**src/rtl/ahb_arb_pkg.sv**
```systemverilog
// ahb_arb_pkg: shared constants and types for the AHB round-robin arbiter.
//   - HTRANS / HRESP encodings
//   - arbiter state encoding (ARB, LOCKED)
//   - MAX_MST: widest master vector the arbiter supports
package ahb_arb_pkg;

    localparam int MAX_MST = 16;

    localparam logic [1:0] HTRANS_IDLE   = 2'b00;
    localparam logic [1:0] HTRANS_BUSY   = 2'b01;
    localparam logic [1:0] HTRANS_NONSEQ = 2'b10;
    localparam logic [1:0] HTRANS_SEQ    = 2'b11;

    localparam logic [1:0] HRESP_OKAY  = 2'b00;
    localparam logic [1:0] HRESP_ERROR = 2'b01;
    localparam logic [1:0] HRESP_RETRY = 2'b10;
    localparam logic [1:0] HRESP_SPLIT = 2'b11;

    typedef enum logic [0:0] {
        ST_ARB    = 1'b0,
        ST_LOCKED = 1'b1
    } arb_state_e;

endpackage

```
**src/rtl/ahb_rr_pick.sv**
```systemverilog
// ahb_rr_pick: combinational rotating priority encoder.
// Searches i_eligible starting at i_ptr+1, wrapping at NMST-1 -> 0, and
// finishing at i_ptr itself.
// Ports:
//   i_eligible [NMST-1:0]  candidate masters
//   i_ptr      [3:0]       index of the last master granted
//   o_found                at least one candidate exists
//   o_idx      [3:0]       first candidate in rotating order (0 if none)
module ahb_rr_pick
    import ahb_arb_pkg::*;
#(
    parameter int NMST = 16
) (
    input  logic [NMST-1:0] i_eligible,
    input  logic [3:0]      i_ptr,
    output logic            o_found,
    output logic [3:0]      o_idx
);

    logic [MAX_MST-1:0] w_elig_x;
    int                 w_cand;

    assign w_elig_x = MAX_MST'(i_eligible);

    always_comb begin
        o_found = 1'b0;
        o_idx   = '0;
        w_cand  = 0;
        for (int k = 1; k <= NMST; k++) begin
            w_cand = (int'(i_ptr) + k) % NMST;
            if (!o_found && w_elig_x[w_cand[3:0]]) begin
                o_found = 1'b1;
                o_idx   = w_cand[3:0];
            end
        end
    end

endmodule

```
**src/rtl/ahb_rr_arbiter.sv**
```systemverilog
// ahb_rr_arbiter: round-robin AHB bus arbiter for up to 16 masters with
// locked-transfer support, split masking and default-master parking.
// Optional feature macro: AHB_ARB_BURST_HOLD_EN (hold the grant while
// HTRANS=SEQ in the ARB state; SPLIT still forces re-arbitration).
// Ports:
//   HCLK, HRESETn        clock, asynchronous active-low reset
//   HBUSREQx [NMST]      bus requests
//   HLOCKx   [NMST]      locked-transfer requests
//   HSPLIT   [NMST]      split release, bit i unmasks master i
//   HREADY               transfer complete / handover strobe
//   HRESP    [2]         slave response
//   HTRANS   [2]         transfer type (burst-hold feature only)
//   HGRANTx  [NMST]      registered one-hot grant
//   HMASTER  [4]         registered address-phase owner
//   HMASTLOCK            registered locked-sequence flag
//   o_dbg_state          current arbiter state
//   o_dbg_mask [NMST]    current split mask
//
// Handshake: every register except the split mask advances only on edges
// where HREADY=1; the split mask clears on any edge where HSPLIT is high.
module ahb_rr_arbiter
    import ahb_arb_pkg::*;
#(
    parameter int NMST    = 16,
    parameter int DEF_MST = 0
) (
    input  logic            HCLK,
    input  logic            HRESETn,
    input  logic [NMST-1:0] HBUSREQx,
    input  logic [NMST-1:0] HLOCKx,
    input  logic [NMST-1:0] HSPLIT,
    input  logic            HREADY,
    input  logic [1:0]      HRESP,
    input  logic [1:0]      HTRANS,
    output logic [NMST-1:0] HGRANTx,
    output logic [3:0]      HMASTER,
    output logic            HMASTLOCK,
    output arb_state_e      o_dbg_state,
    output logic [NMST-1:0] o_dbg_mask
);

    localparam logic [3:0] DEF_IDX = 4'(DEF_MST);

    arb_state_e      r_state;
    logic [NMST-1:0] r_grant;
    logic [3:0]      r_gidx;
    logic [3:0]      r_hmaster;
    logic            r_mastlock;
    logic [3:0]      r_downer;
    logic [3:0]      r_ptr;
    logic [NMST-1:0] r_mask;

    logic [MAX_MST-1:0] w_lock_x;
    logic [MAX_MST-1:0] w_req_x;
    logic               w_split;
    logic [NMST-1:0]    w_split_set;
    logic [NMST-1:0]    w_elig;
    logic               w_hold;
    logic               w_cur_keep;
    logic               w_rearb;
    logic               w_found;
    logic [3:0]         w_pick_idx;
    logic [3:0]         w_next_gidx;

    assign w_lock_x = MAX_MST'(HLOCKx);
    assign w_req_x  = MAX_MST'(HBUSREQx);

    // SPLIT is acted on in its second cycle, the one with HREADY=1.
    assign w_split = HREADY && (HRESP == HRESP_SPLIT);

    // The default master is never masked so the bus always has a parking owner.
    assign w_split_set = (w_split && (r_downer != DEF_IDX)) ? (NMST'(1) << r_downer) : '0;

    // A master being split on this very edge is already excluded, so it
    // cannot be handed the bus in the same cycle its slave rejected it.
    assign w_elig = HBUSREQx & ~(r_mask | w_split_set);

`ifdef AHB_ARB_BURST_HOLD_EN
    assign w_hold = (HTRANS == HTRANS_SEQ);
`else
    logic w_unused_htrans;
    assign w_unused_htrans = ^HTRANS;
    assign w_hold = 1'b0;
`endif

    // A locked owner keeps the bus while it still requests with HLOCK high.
    assign w_cur_keep = w_lock_x[r_gidx] && w_req_x[r_gidx];

    assign w_rearb = HREADY && (w_split ||
                     ((r_state == ST_ARB) ? !w_hold : !w_cur_keep));

    ahb_rr_pick #(.NMST(NMST)) u_pick (
        .i_eligible (w_elig),
        .i_ptr      (r_ptr),
        .o_found    (w_found),
        .o_idx      (w_pick_idx)
    );

    assign w_next_gidx = w_found ? w_pick_idx : DEF_IDX;

    always_ff @(posedge HCLK or negedge HRESETn) begin
        if (!HRESETn) begin
            r_state    <= ST_ARB;
            r_grant    <= NMST'(1) << DEF_IDX;
            r_gidx     <= DEF_IDX;
            r_hmaster  <= DEF_IDX;
            r_mastlock <= 1'b0;
            r_downer   <= DEF_IDX;
            r_ptr      <= DEF_IDX;
            r_mask     <= '0;
        end else begin
            // Set wins over a coincident release of the same bit.
            r_mask <= (r_mask & ~HSPLIT) | w_split_set;
            if (HREADY) begin
                r_hmaster  <= r_gidx;
                r_mastlock <= w_lock_x[r_gidx];
                r_downer   <= r_hmaster;
                if (w_rearb) begin
                    r_gidx  <= w_next_gidx;
                    r_grant <= NMST'(1) << w_next_gidx;
                    if (w_found) begin
                        r_ptr <= w_pick_idx;
                    end
                    r_state <= w_lock_x[w_next_gidx] ? ST_LOCKED : ST_ARB;
                end
            end
        end
    end

    assign HGRANTx     = r_grant;
    assign HMASTER     = r_hmaster;
    assign HMASTLOCK   = r_mastlock;
    assign o_dbg_state = r_state;
    assign o_dbg_mask  = r_mask;

endmodule
```
**config.mk**
```make
export PLATFORM = ihp-sg13g2
export DESIGN_NAME = ahb_rr_arbiter
export DESIGN_NICKNAME = d
export VERILOG_FILES = /design/src/rtl/ahb_arb_pkg.sv /design/src/rtl/ahb_rr_pick.sv /design/src/rtl/ahb_rr_arbiter.sv
export SDC_FILE = /design/constraint.sdc
export NUM_CORES = 1
export LEC_CHECK = 0
export BUFFER_PORTS_ARGS = -buffer_cell sg13g2_buf_4
export CAP_MARGIN = 20
export CORE_MARGIN = 20
export CORE_UTILIZATION = 35
export DETAILED_ROUTE_END_ITERATION = 8
export PLACE_DENSITY = 0.54
export SKIP_CTS_REPAIR_TIMING = 1
export SLEW_MARGIN = 20
export SYNTH_ARGS = -nofsm -noshare
export SYNTH_HDL_FRONTEND = slang
export SYNTH_SLANG_ARGS = --single-unit
```
**constraint.sdc**
```tcl
create_clock -name HCLK -period 5.35 [get_ports HCLK]
set_input_delay 0.535 -clock HCLK [delete_from_list [all_inputs] [get_ports HCLK]]
set_output_delay 0.535 -clock HCLK [all_outputs]
set_load 0.01 [all_outputs]
```
# Word level (Yosys, flattened, before mapping)
# Index checks and enable logic that the tools add are counted.
dict set report word_totals {
  register_bits 50
  input_bits 55
  output_inout_bits 38
  wordCells 164
}
dict set report classes {
  addsub 16
  order_cmp 18
  eq_ne 1
  n_shift 2
  mux 74
  n_bitwise 6
  n_reduce_logical 39
}
# op count
set ops {}
lappend ops {{4-bit by 5-bit < comparator with 1-bit output, second input constant} 18}
lappend ops {{1-bit binary-select mux with 4-bit select} 19}
lappend ops {{4-bit two-way mux} 17}
lappend ops {{1-bit two-way mux} 37}
lappend ops {{4-bit adder, second input constant} 8}
lappend ops {{16-bit bitwise AND} 2}
lappend ops {{16-bit NOT} 2}
lappend ops {{16-bit OR} 2}
lappend ops {{1-bit by 4-bit left shift with 16-bit output, first input constant} 2}
lappend ops {{1-bit logical AND} 19}
lappend ops {{4-bit by 3-bit adder with 4-bit output, second input constant} 4}
lappend ops {{1-bit logical NOT} 16}
lappend ops {{16-bit two-way mux} 1}
lappend ops {{4-bit by 1-bit adder with 4-bit output, second input constant} 2}
lappend ops {{4-bit by 2-bit adder with 4-bit output, second input constant} 2}
lappend ops {{4-bit nonzero test} 1}
lappend ops {{3-bit AND reduction} 1}
lappend ops {{2-bit equality test, second input constant} 1}
lappend ops {{2-bit AND reduction} 1}
lappend ops {{1-bit logical OR} 1}

# Depth between registers and ports, before layout
# Gate-level depths: netlist of run 1.
dict set report logic_depth {
  word_depth 59
  mapped_depth 20
  depth_no_buf 15
}

# Hierarchy
# From an unflattened synthesis of run 1, not the netlist that was laid out.
dict set report unflattened {
  cells_unflattened 563
  area_unflattened_um2 8775.7
}
# mod n_inst cells_each area_per_inst_um2 seq_area_each_um2
set by_module_without_submodules {}
lappend by_module_without_submodules {ahb_rr_arbiter 1 240 4706.6 2449.4}
lappend by_module_without_submodules {ahb_rr_pick 1 323 4069.2 0.0}

# Worst setup path after synthesis of run 1
# OpenSTA, ideal clock, no wires.
dict set report synth_timing {
  path_kind {in2reg}
  start {input port HREADY}
  end {register r_state (netlist: o_dbg_state)}
  setup_time_ns 0.120
  arrival_ns 2.802
  required_time_ns 5.230
  slack_ns 2.428
  cell_stages 19
  n_path_buf 4
  cell_sequence {buf_8 > nor2b_2 > nand4_1 > buf_4 > a22oi_1 > a22oi_1 > or3_1 > a21o_1 > a221oi_1 > buf_2 > nand4_1 > and2_2 > and3_1 > a22oi_1 > buf_8 > mux4_1 > mux2_1 > a22oi_1 > nand2_1}
}
dict set report synth_between {
  elab_chain_cells 58
  word_cells_on_any_way 107
  classes_between {mux: 69; bitwise: 3; reduce/logical: 35}
}
# element line
set synth_rtl {}
lappend synth_rtl {{start: declaration} ahb_rr_arbiter.sv:32} ;# input logic HREADY,
lappend synth_rtl {{1-bit logical AND} ahb_rr_arbiter.sv:69} ;# assign w_split = HREADY && (HRESP == HRESP_SPLIT);
lappend synth_rtl {{1-bit logical AND} ahb_rr_arbiter.sv:72} ;# assign w_split_set = (w_split && (r_downer != DEF_IDX)) ? (NMST'(1) << r_downer) : '0;
lappend synth_rtl {{16-bit two-way mux} ahb_rr_arbiter.sv:72}
lappend synth_rtl {{16-bit OR} ahb_rr_arbiter.sv:76} ;# assign w_elig = HBUSREQx & ~(r_mask | w_split_set);
lappend synth_rtl {{16-bit NOT} ahb_rr_arbiter.sv:76}
lappend synth_rtl {{16-bit bitwise AND} ahb_rr_arbiter.sv:76}
lappend synth_rtl {{1-bit binary-select mux with 4-bit select} ahb_rr_pick.sv:31} ;# if (!o_found && w_elig_x[w_cand[3:0]]) begin
lappend synth_rtl {{1-bit two-way mux (not written as such)} ahb_rr_pick.sv:31}
lappend synth_rtl {{(+42 left out)} -}
lappend synth_rtl {{1-bit two-way mux} ahb_rr_pick.sv:31}
lappend synth_rtl {{1-bit logical NOT} ahb_rr_pick.sv:31}
lappend synth_rtl {{1-bit logical AND} ahb_rr_pick.sv:31}
lappend synth_rtl {{4-bit two-way mux or 1-bit two-way mux (tied branches)} ahb_rr_pick.sv:31}
lappend synth_rtl {{4-bit two-way mux} ahb_rr_arbiter.sv:99} ;# assign w_next_gidx = w_found ? w_pick_idx : DEF_IDX;
lappend synth_rtl {{1-bit binary-select mux with 4-bit select} ahb_rr_arbiter.sv:124} ;# r_state <= w_lock_x[w_next_gidx] ? ST_LOCKED : ST_ARB;
lappend synth_rtl {{1-bit two-way mux (not written as such)} ahb_rr_arbiter.sv:124}
lappend synth_rtl {{1-bit two-way mux} ahb_rr_arbiter.sv:124}
lappend synth_rtl {{end signal: assignment} ahb_rr_arbiter.sv:124}
lappend synth_rtl {{end: declaration} ahb_rr_arbiter.sv:44} ;# arb_state_e r_state;
# Parallel ways exist; a longest one is shown, timed or not. The select of a mux whose other input is x is not followed.
# A chain may end at the register's enable or synchronous reset.

# Worst setup path after layout of run 1
# Ends and elaborated chain as after synthesis.

==> metrics, run 1 <==
fmax between 200 and 250 MHz; RSZ-0062 raised after global routing no; Worst Setup Start Kind input pin; ys flop type dfrbpq_1; Worst-Margin Slew 560 ps; Synth warnings 1; crit path kind input pin to flop; worst path arrival time approximately 4200 ps; Hold Path Class flop to flop; Core Area approximately 25000 um2; number of fill cells ~1600; share of the synthesized area in the top cell type between 20% and 30%; Slowest-stage cell, CP a22oi_1; maximum clock insertion buffer count 2; Metal2 Use GR between 20% and 30%; layout net count between 700 and 800; initial DRC count 336; Most common cell on crit path a22oi_1; GRT Metal3 Usage 14.1%; gr usage total 8.56%; family with the most delay on the worst path compound AO/OA/AOI/OAI gates; CTS Root Cell buf_8; maximum fanout along the worst path 8; Tot Pwr 3.00 mW; CP peak stage delay 450 ps; grt total ovfl 0; first-pass GRT wire length between 30000 and 40000 um; flops & latches, synth 50; sequential share of the synthesized area between 20 and 30%; Layout Cells excl Fill roughly 750; leading cell types by total area after synthesis dfrbpq_1 (28%), mux4_1 (8.6%), nand2_1 (5.5%); Slew Limit Headroom between 70% and 80%; I/O Pins 93; final period utilization 76.4%; Simple-Gate Fraction of Synth Area between 30 and 40%; Via Count between 5000 and 6000; number of global-route vias before repair about 5500; Cell Area, Synth 8900 um2; outcome finished clean; Initial Util between 30 and 40%; Compound-Gate Fraction of Synth Area 20.1%; chip width 199 um; CTS Buf Count 9; Rows 41; WP buf/inv 1; Inst Count DP between 700 and 800; Yosys top cell by area dfrbpq_1; Die Area slightly below 40000 um2; area delta synth->final 15.2%; CTS tree done; crit end category flop; Synth Instances around 650; Pleak 949 nW; post-detail-place hpwl 21100 um; final setup fails 0; fraction of layout cells with a size suffix above 1 between 10% and 20%; GR Util Metal4 less than 1%; Worst Path Required around 5400 ps; most common cell after layout, fill and taps aside buf_4; CTS Sinks 50; Peak VDD IR 13.1 mV; max-fanout violation count 0; GPL Wtd Cong 0.530; final antenna diode count 0; power density cells approximately 290 nW/um2; largest net degree at the start of global routing 9; xor/xnor share of the synthesized area 1.47%; clk slew on worst S/H paths around 30 ps; drc violations 0; DRT Pass-1 Iters 4; Port Buffer Count 90; Post-DRT Antenna Nets 0; final hold vios 0; most frequent cells in the layout buf_4 (90), nand2_1 (68), o21ai_1 (54); antenna violations before repair 0; Avg WL per Cell 34.0 um; largest family of logic cells by synthesized area simple AND/OR/NAND/NOR gates; syn_area_per_cell 13.7 um2; fin area about 10000 um2; Synth Net Count just over 700; Final TNS setup 0 ps; placed instance area between 10000 and 15000 um2; mux cell area share after synthesis between 10% and 20%; vias per cell between 7 and 8; Die H 199 um; Synth cell types 37; clock skew about 3.3 ps; Taps Inserted 0; final WL between 20000 and 30000 um; crit path cell chain buf_4 > nor2b_2 > nand4_1 > a22oi_1 > a22oi_1 > or3_1 > a21o_1 > a221oi_1 > a21o_1 > a22oi_1 > nand2b_1 > a22oi_1 > mux4_1 > mux2_1 > a22oi_1 > nand2_1; final max-slew violation count 0; Clock Latency Late Sink around 180 ps; min Tclk post-route slightly above 4000 ps; busiest layer in global routing Metal2; Max Cap Viol 0; Max H-tree Level 3
==> through the flow <==
| stage | setup slack (ps) | util [%] | hold WS, ps |
|---|---|---|---|
| CTS | 1290 | 41.6 | 294 |
| global route | 939 | 41.6 | 314 |
| floorplan | 2430 | - | 288 |
| global placement | 1170 | 40.6 | 278 |
| detailed placement | 1100 | 40.6 | 283 |
| finish | 1260 | 41.6 | 292 |
==> path summary, 6_finish.rpt <==
path                                              start                        to  slack, ps  depth (start not counted)
max in group asynchronous                       HRESETn    HGRANTx[0]$_DFFE_PN1P_       3850                          5
worst min-delay path            o_dbg_mask[0]$_DFF_PN0_   o_dbg_mask[0]$_DFF_PN0_        290                          1
worst max-delay path                             HREADY   o_dbg_state$_DFFE_PN0P_       1260                         16
min in group asynchronous                       HRESETn  o_dbg_mask[14]$_DFF_PN0_        540                          1
worst min register to register  o_dbg_mask[0]$_DFF_PN0_   o_dbg_mask[0]$_DFF_PN0_        290                          1
worst max register to register  r_downer[0]$_DFFE_PN0P_   o_dbg_state$_DFFE_PN0P_       1470                         15
==> registers in the layout, summed over array words and instances, names as in the netlist <==
| register | count |
|---|---|
| HGRANTx | 16 |
| HMASTER | 4 |
| HMASTLOCK | 1 |
| o_dbg_mask | 16 |
| o_dbg_state | 1 |
| r_downer | 4 |
| r_gidx | 4 |
| r_ptr | 4 |
==> where the power goes <==
| group | internal (mW) | switching [mW] |
|---|---|---|
| sequential | 0.662 | 0.0742 |
| clock | 0.127 | 0.101 |
| combinational | 0.856 | 1.18 |
| total | 1.65 | 1.36 |
==> Yosys cell counts (all sizes together) (23+ instances only) <==
| library cell | number |
|---|---|
| a21oi | 40 |
| a221oi | 23 |
| a22oi | 37 |
| and2 | 31 |
| buf | 54 |
| dfrbpq | 50 |
| inv | 31 |
| nand2 | 69 |
| nand3 | 27 |
| nor2 | 48 |
| nor2b | 23 |
| o21ai | 54 |
==> worst register-to-register path, delay by kind of cell, from the launching register on <==
| kind | cells | stage delay [ps] |
|---|---|---|
| and+or+nand+nor | 5 | 1020 |
| AOI/OAI and AO/OA | 8 | 2050 |
| muxes | 2 | 480 |
| DFF | 1 | 220 |
==> routing by layer <==
metal | routed length (um) | share of wire [%]
Metal4 | 1030 | 4.1
Metal3 | 11700 | 46
Metal5 | 9 | 0.035
Metal2 | 12700 | 50
==> logic make-up after synthesis <==
logic type,Yosys count
and+or+nand+nor,298
buffers and inverters,85
xor gates and xnor gates,9
DFF,50
muxes,38
AOI/OAI and AO/OA,169
==> final cells by class <==
| cell class | instances | area [um2] | area share [%] |
|---|---|---|---|
| clock buffer | 9 | 212 | 2.07 |
| clock inverter | 6 | 32.7 | 0.319 |
| inverter | 31 | 169 | 1.65 |
| multi-input combinational | 514 | 5740 | 56.0 |
| sequential | 50 | 2450 | 23.9 |
| timing repair buffer | 137 | 1650 | 16.1 |
No activity file was read; power rests on OpenSTA's default activity.
==> inputs of run 2 (changes only) <==
==> constraint.sdc (replaced) <==
create_clock -name HCLK -period 4.2 [get_ports HCLK]
set_input_delay 0.42 -clock HCLK [delete_from_list [all_inputs] [get_ports HCLK]]
set_output_delay 0.42 -clock HCLK [all_outputs]
set_load 0.01 [all_outputs]
==> metrics, run 2 (same netlist as run 1, synthesis figures left out) <==
power density cells 373 nW/um2 (+27%); Comb power frac 67.9% (about the same); Max Cap Viol 0 (unchanged); Die H 199 um (unchanged); final hold vios 0 (unchanged); reg-to-reg startpoint r_downer[1]$_DFFE_PN0P_; most common cell after layout, fill and taps aside buf_4; area of the multi-input gates 5740 um2 (unchanged); switching power 1.73 mW (+28%); Pleak 946 nW (-0.30%); Port Buffer Count 90 (unchanged); Final TNS setup 0 ps (unchanged); Post-DRT Antenna Nets 0 (unchanged); Max H-tree Level 3 (unchanged); Worst Path Required 4260 ps (-1150 ps); post-detail-place hpwl 21100 um (about the same); Clock Latency Late Sink 180 ps (about the same); antenna violations before repair 0 (unchanged); outcome finished clean; Reg2Reg Depth 17 (+2); DRT Pass-1 Iters 5 (+1); Initial Util 36.1% (unchanged); clk slew on worst S/H paths 30 ps (about the same); Slowest-stage cell, CP a221oi_1; Avg WL per Cell 33.8 um (-0.73%); RSZ-0062 raised after global routing no; GPL Wtd Cong 0.520 (-1.8%); Taps Inserted 0 (unchanged); Rows 41 (unchanged); maximum fanout along the worst path 8 (unchanged); Hold EP HGRANTx[7]$_DFFE_PN0P_; chip width 199 um (unchanged); area delta synth->final 15.4%; fraction of layout cells with a size suffix above 1 14.5% (-0.058 points); initial DRC count 368 (+9.5%); register cell area after layout 2450 um2 (unchanged); CTS Buf Count 9 (unchanged); crit end category flop; r2r endpoint o_dbg_state$_DFFE_PN0P_; gr usage total 8.48% (-0.086 points); CTS Root Cell buf_8; fmax ~280 MHz; most frequent cells in the layout buf_4 (90), nand2_1 (68), o21ai_1 (54); Flop pwr share 24.5% (about the same); vias per cell 7.24 (+0.43%); switch share 45.2% (+0.053 points); max-fanout violation count 0 (unchanged); Most common cell on crit path a22oi_1; final antenna diode count 0 (unchanged); Peak VDD IR 6.47 mV (-51%); hold path depth 2 (+1); clock skew 5.22 ps (+1.89 ps); Hold Path Class flop to flop; FF-to-FF setup slack 670 ps (-800 ps); min Tclk post-route about 3600 ps; CTS tree done; worst path arrival time 3640 ps (-510 ps); Core Area 24600 um2 (unchanged); maximum clock insertion buffer count 2 (unchanged); beginning of the critical path HRESP[0]; Slew Limit Headroom 78.3% (+0.65 points); Clk pwr share 7.5% (about the same); first-pass GRT wire length 38400 um (-0.63%); Via Count 5429 (+0.84%); Tot Pwr 3.83 mW (+28%); I/O Pins 93 (unchanged); largest net degree at the start of global routing 9 (unchanged); internal power 2.10 mW (+28%); Hold Startpoint HGRANTx[7]$_DFFE_PN0P_; Worst-Margin Slew 544 ps (-16.4 ps); CP peak stage delay 440 ps (about the same); number of fill cells 1576 (+0.45%); CTS Sinks 50 (unchanged); number of global-route vias before repair 5402 (-1.4%); crit path kind input pin to flop; grt total ovfl 0 (unchanged); Die Area 39800 um2 (unchanged); layout net count 801 (+0.38%); drc violations 0 (unchanged); final max-slew violation count 0 (unchanged); Worst Setup Start Kind input pin; final period utilization between 80% and 90%; crit path cell chain buf_4 > nand3b_1 > nand3b_1 > a221oi_1 > nor3_1 > or3_1 > a21o_1 > a221oi_1 > a21o_1 > a22oi_1 > nand2b_1 > a22oi_1 > buf_1 > mux4_1 > mux2_1 > a22oi_1 > nand2_1; final WL 25300 um (-0.33%); final core occ 41.7% (+0.088 points); final setup fails 0 (unchanged)
run 2: changes by cell type in the layout (fill, tap and decap cells not counted):
cell,change
buf_1,+3
run 2: worst max-delay path: cells and delay by family:
kind	cells	cell delay, ps
compound gates	7	1370
simple gates	6	1100
mux	2	420
buf+inv	2	330
run 2: final cells by class:
type / instances / area share [%]
multi-input combinational: 514 / 55.9
sequential: 50 / 23.9
timing repair buffer: 140 / 16.3
clock buffer: 9 / 2.07
inverter: 31 / 1.64
clock inverter: 6 / 0.318
run 2: power groups by stage:
stage	clock network [mW]	logic [mW]	registers [mW]
after floorplan	0	1.96	0.901
after global placement	0	2.53	0.945
after detailed placement	0	2.55	0.949
after CTS	0.295	2.56	0.943
after global routing	0.314	2.83	0.956
final	0.289	2.60	0.939
run 2: through the flow:
stage | cell area, um2 | hold slack (ps) | worst slack [ps] | instances
final | 10300 | 289 | 615 | 750
after global routing | 10300 | 309 | 360 | 750
after CTS | 10300 | 294 | 660 | 750
after detailed placement | 10000 | 285 | 472 | 735
after global placement | 10000 | 281 | 518 | 735
after floorplan | 8900 | 288 | 1390 | 649
run 2: per-layer routing:
layer | GRT usage, % | up-vias | wire length, um
Metal4 | 0.0788 | 4 | 1290
Metal1 | - | 2621 | -
Metal2 | 21.1 | 2600 | 12700
Metal5 | 0 | - | 34
Metal3 | 13.5 | 204 | 11300
run 2: worst max path at each step:
| stage | slack, ps | end | depth (start not counted) |
|---|---|---|---|
| 6_report | 620 | o_dbg_state$_DFFE_PN0P_ | 17 |
| 3_5_place_dp | 470 | o_dbg_state$_DFFE_PN0P_ | 17 |
| 2_1_floorplan | 1390 | o_dbg_state$_DFFE_PN0P_ | 19 |
| 3_3_place_gp | 520 | o_dbg_state$_DFFE_PN0P_ | 17 |
| 5_1_grt | 360 | o_dbg_state$_DFFE_PN0P_ | 17 |
| 4_1_cts | 660 | o_dbg_state$_DFFE_PN0P_ | 17 |
==> inputs of run 3 (changes only) <==
--- a/config.mk
+++ b/config.mk
@@ -8,9 +8,9 @@
 export BUFFER_PORTS_ARGS = -buffer_cell sg13g2_buf_4
 export CAP_MARGIN = 20
 export CORE_MARGIN = 20
-export CORE_UTILIZATION = 35
+export CORE_UTILIZATION = 34
 export DETAILED_ROUTE_END_ITERATION = 8
-export PLACE_DENSITY = 0.54
+export PLACE_DENSITY = 0.53
 export SKIP_CTS_REPAIR_TIMING = 1
 export SLEW_MARGIN = 20
 export SYNTH_ARGS = -nofsm -noshare
==> constraint.sdc (replaced) <==
create_clock -name HCLK -period 4.2 [get_ports HCLK]
set_input_delay 0.42 -clock HCLK [delete_from_list [all_inputs] [get_ports HCLK]]
set_output_delay 0.42 -clock HCLK [all_outputs]
set_load 0.05 [all_outputs]
==> metrics, run 3 (same netlist as run 1, synthesis figures left out) <==
Post-DRT Antenna Nets 0 (unchanged); max-fanout violation count 0 (unchanged); Die Area 40700 um2 (+2.3%); chip width 202 um (+1.2%); number of fill cells 1693 (+7.4%); reg-to-reg startpoint r_downer[0]$_DFFE_PN0P_; routed wl Metal4 1230 um (-5.3%); maximum clock insertion buffer count 2 (unchanged); Metal3 wire length 11500 um (+1.3%); GPL Wtd Cong 0.553 (+6.3%); Worst Setup Start Kind input pin; Rows 42 (+2.4%); fraction of layout cells with a size suffix above 1 14.5% (unchanged); Final TNS setup 0 ps (unchanged); Slew Limit Headroom 77.3% (-0.99 points); Port Buffer Count 90 (unchanged); drc violations 0 (unchanged); CTS tree done; CTS Root Cell buf_8; Worst-Margin Slew 568 ps (+24.8 ps); CTS Buf Count 9 (unchanged); final hold vios 0 (unchanged); Taps Inserted 0 (unchanged); most common cell after layout, fill and taps aside buf_4; Hold Path Class flop to flop; Peak VDD IR 7.82 mV (+21%); family with the most delay on the worst path compound AO/OA/AOI/OAI gates; clock skew 7.54 ps (+2.32 ps); largest net degree at the start of global routing 9 (unchanged); Avg WL per Cell 34.5 um (+2.0%); Most common cell on crit path a22oi_1; most frequent cells in the layout buf_4 (90), nand2_1 (68), o21ai_1 (54); Pleak 999 nW (+5.6%); Hold Startpoint o_dbg_mask[0]$_DFF_PN0_; Core Area 25600 um2 (+4.0%); WHS 288 ps (-0.449 ps); final WL 25900 um (+2.0%); CP peak stage delay 420 ps (-20 ps); RSZ-0062 raised after global routing no; final setup fails 0 (unchanged); maximum fanout along the worst path 7 (-1); final antenna diode count 0 (unchanged); Worst Path Required 4260 ps (about the same); antenna violations before repair 0 (unchanged); Slowest-stage cell, CP a22oi_1; area of the multi-input gates 5740 um2 (unchanged); fmax 267 MHz (-4.2%); WP buf/inv 1 (-1); gr usage total 8.23% (-0.25 points); post-detail-place hpwl 21500 um (+2.1%); register cell area after layout 2450 um2 (unchanged); beginning of the critical path HRESP[0]; post-route Metal2 wirelength 13100 um (+3.4%); number of global-route vias before repair 5305 (-1.8%); Max H-tree Level 3 (unchanged); I/O Pins 93 (unchanged); worst path arrival time 3800 ps (+160 ps); DRT Pass-1 Iters 5 (unchanged); layout net count 801 (unchanged); Die H 202 um (+1.2%); power density cells 385 nW/um2 (+3.2%); final max-slew violation count 0 (unchanged); Clock Latency Late Sink 180 ps (about the same); crit path kind input pin to flop; Max Cap Viol 0 (unchanged); outcome finished clean; clk slew on worst S/H paths 30 ps (about the same); Initial Util 34.8% (-1.4 points); min Tclk post-route 3740 ps (+157 ps); final period utilization 89.1% (+3.7 points); area delta synth->final 15.4% (unchanged); Via Count 5370 (-1.1%); grt total ovfl 0 (unchanged); crit end category flop; vias per cell 7.16 (-1.1%); CTS Sinks 50 (unchanged); crit path cell chain buf_4 > nand3b_1 > nand3b_1 > a22oi_1 > mux4_1 > mux2_1 > nand4_1 > a221oi_1 > a21o_1 > a22oi_1 > nand2b_1 > a22oi_1 > mux4_1 > mux2_1 > a22oi_1 > nand2_1; initial DRC count 400 (+8.7%); first-pass GRT wire length 38600 um (+0.45%)
## run 3: cell counts in the layout (fill, tap and decap cells not counted)
No cell type changed its count.
## run 3: area by class of cell
cell class,count,area share (%)
Multi-Input combinational cell,514,55.9
Sequential cell,50,23.9
Timing Repair Buffer,140,16.3
Clock buffer,9,2.07
Inverter,31,1.64
Clock inverter,6,0.318
## run 3: layer usage
layer,part of all wire [%],GRT usage [%]
Metal2,51,20.6
Metal3,44,13.0
Metal4,4.7,0.0753
Metal5,0.10,0
## run 3: worst paths after layout
path	cells after the start	slack [ps]	to
min reg2reg	1	290	o_dbg_mask[0]$_DFF_PN0_
max in group asynchronous	4	2980	HGRANTx[12]$_DFFE_PN0P_
max	16	460	o_dbg_state$_DFFE_PN0P_
max reg2reg	15	540	o_dbg_state$_DFFE_PN0P_
min	1	290	o_dbg_mask[0]$_DFF_PN0_
min in group asynchronous	1	420	o_dbg_mask[14]$_DFF_PN0_
## run 3: power breakdown
part | switching, mW | internal [mW] | total, mW
registers | 0.0973 | 0.843 | 0.940
logic | 1.62 | 1.10 | 2.72
clock network | 0.128 | 0.162 | 0.291
## run 3: worst reg2reg max path: cells and delay by family (launching register included)
family / cells / stage delay [ps]
AO/OA/AOI/OAI: 6 / 1480
flip-flops: 1 / 210
multiplexers: 4 / 950
AND/OR/NAND/NOR: 5 / 910
## run 3: stage by stage
step           util, %  setup slack (ps)  area, um2  instances  power [mW]
2_1_floorplan        -              1390       8900        649        2.97
3_3_place_gp      39.1               441      10000        735        3.59
3_5_place_dp      39.1               314      10000        735        3.63
4_1_cts           40.1               509      10300        750        3.93
5_1_grt           40.1               205      10300        750        4.22
6_report          40.1               458      10300        750        3.95
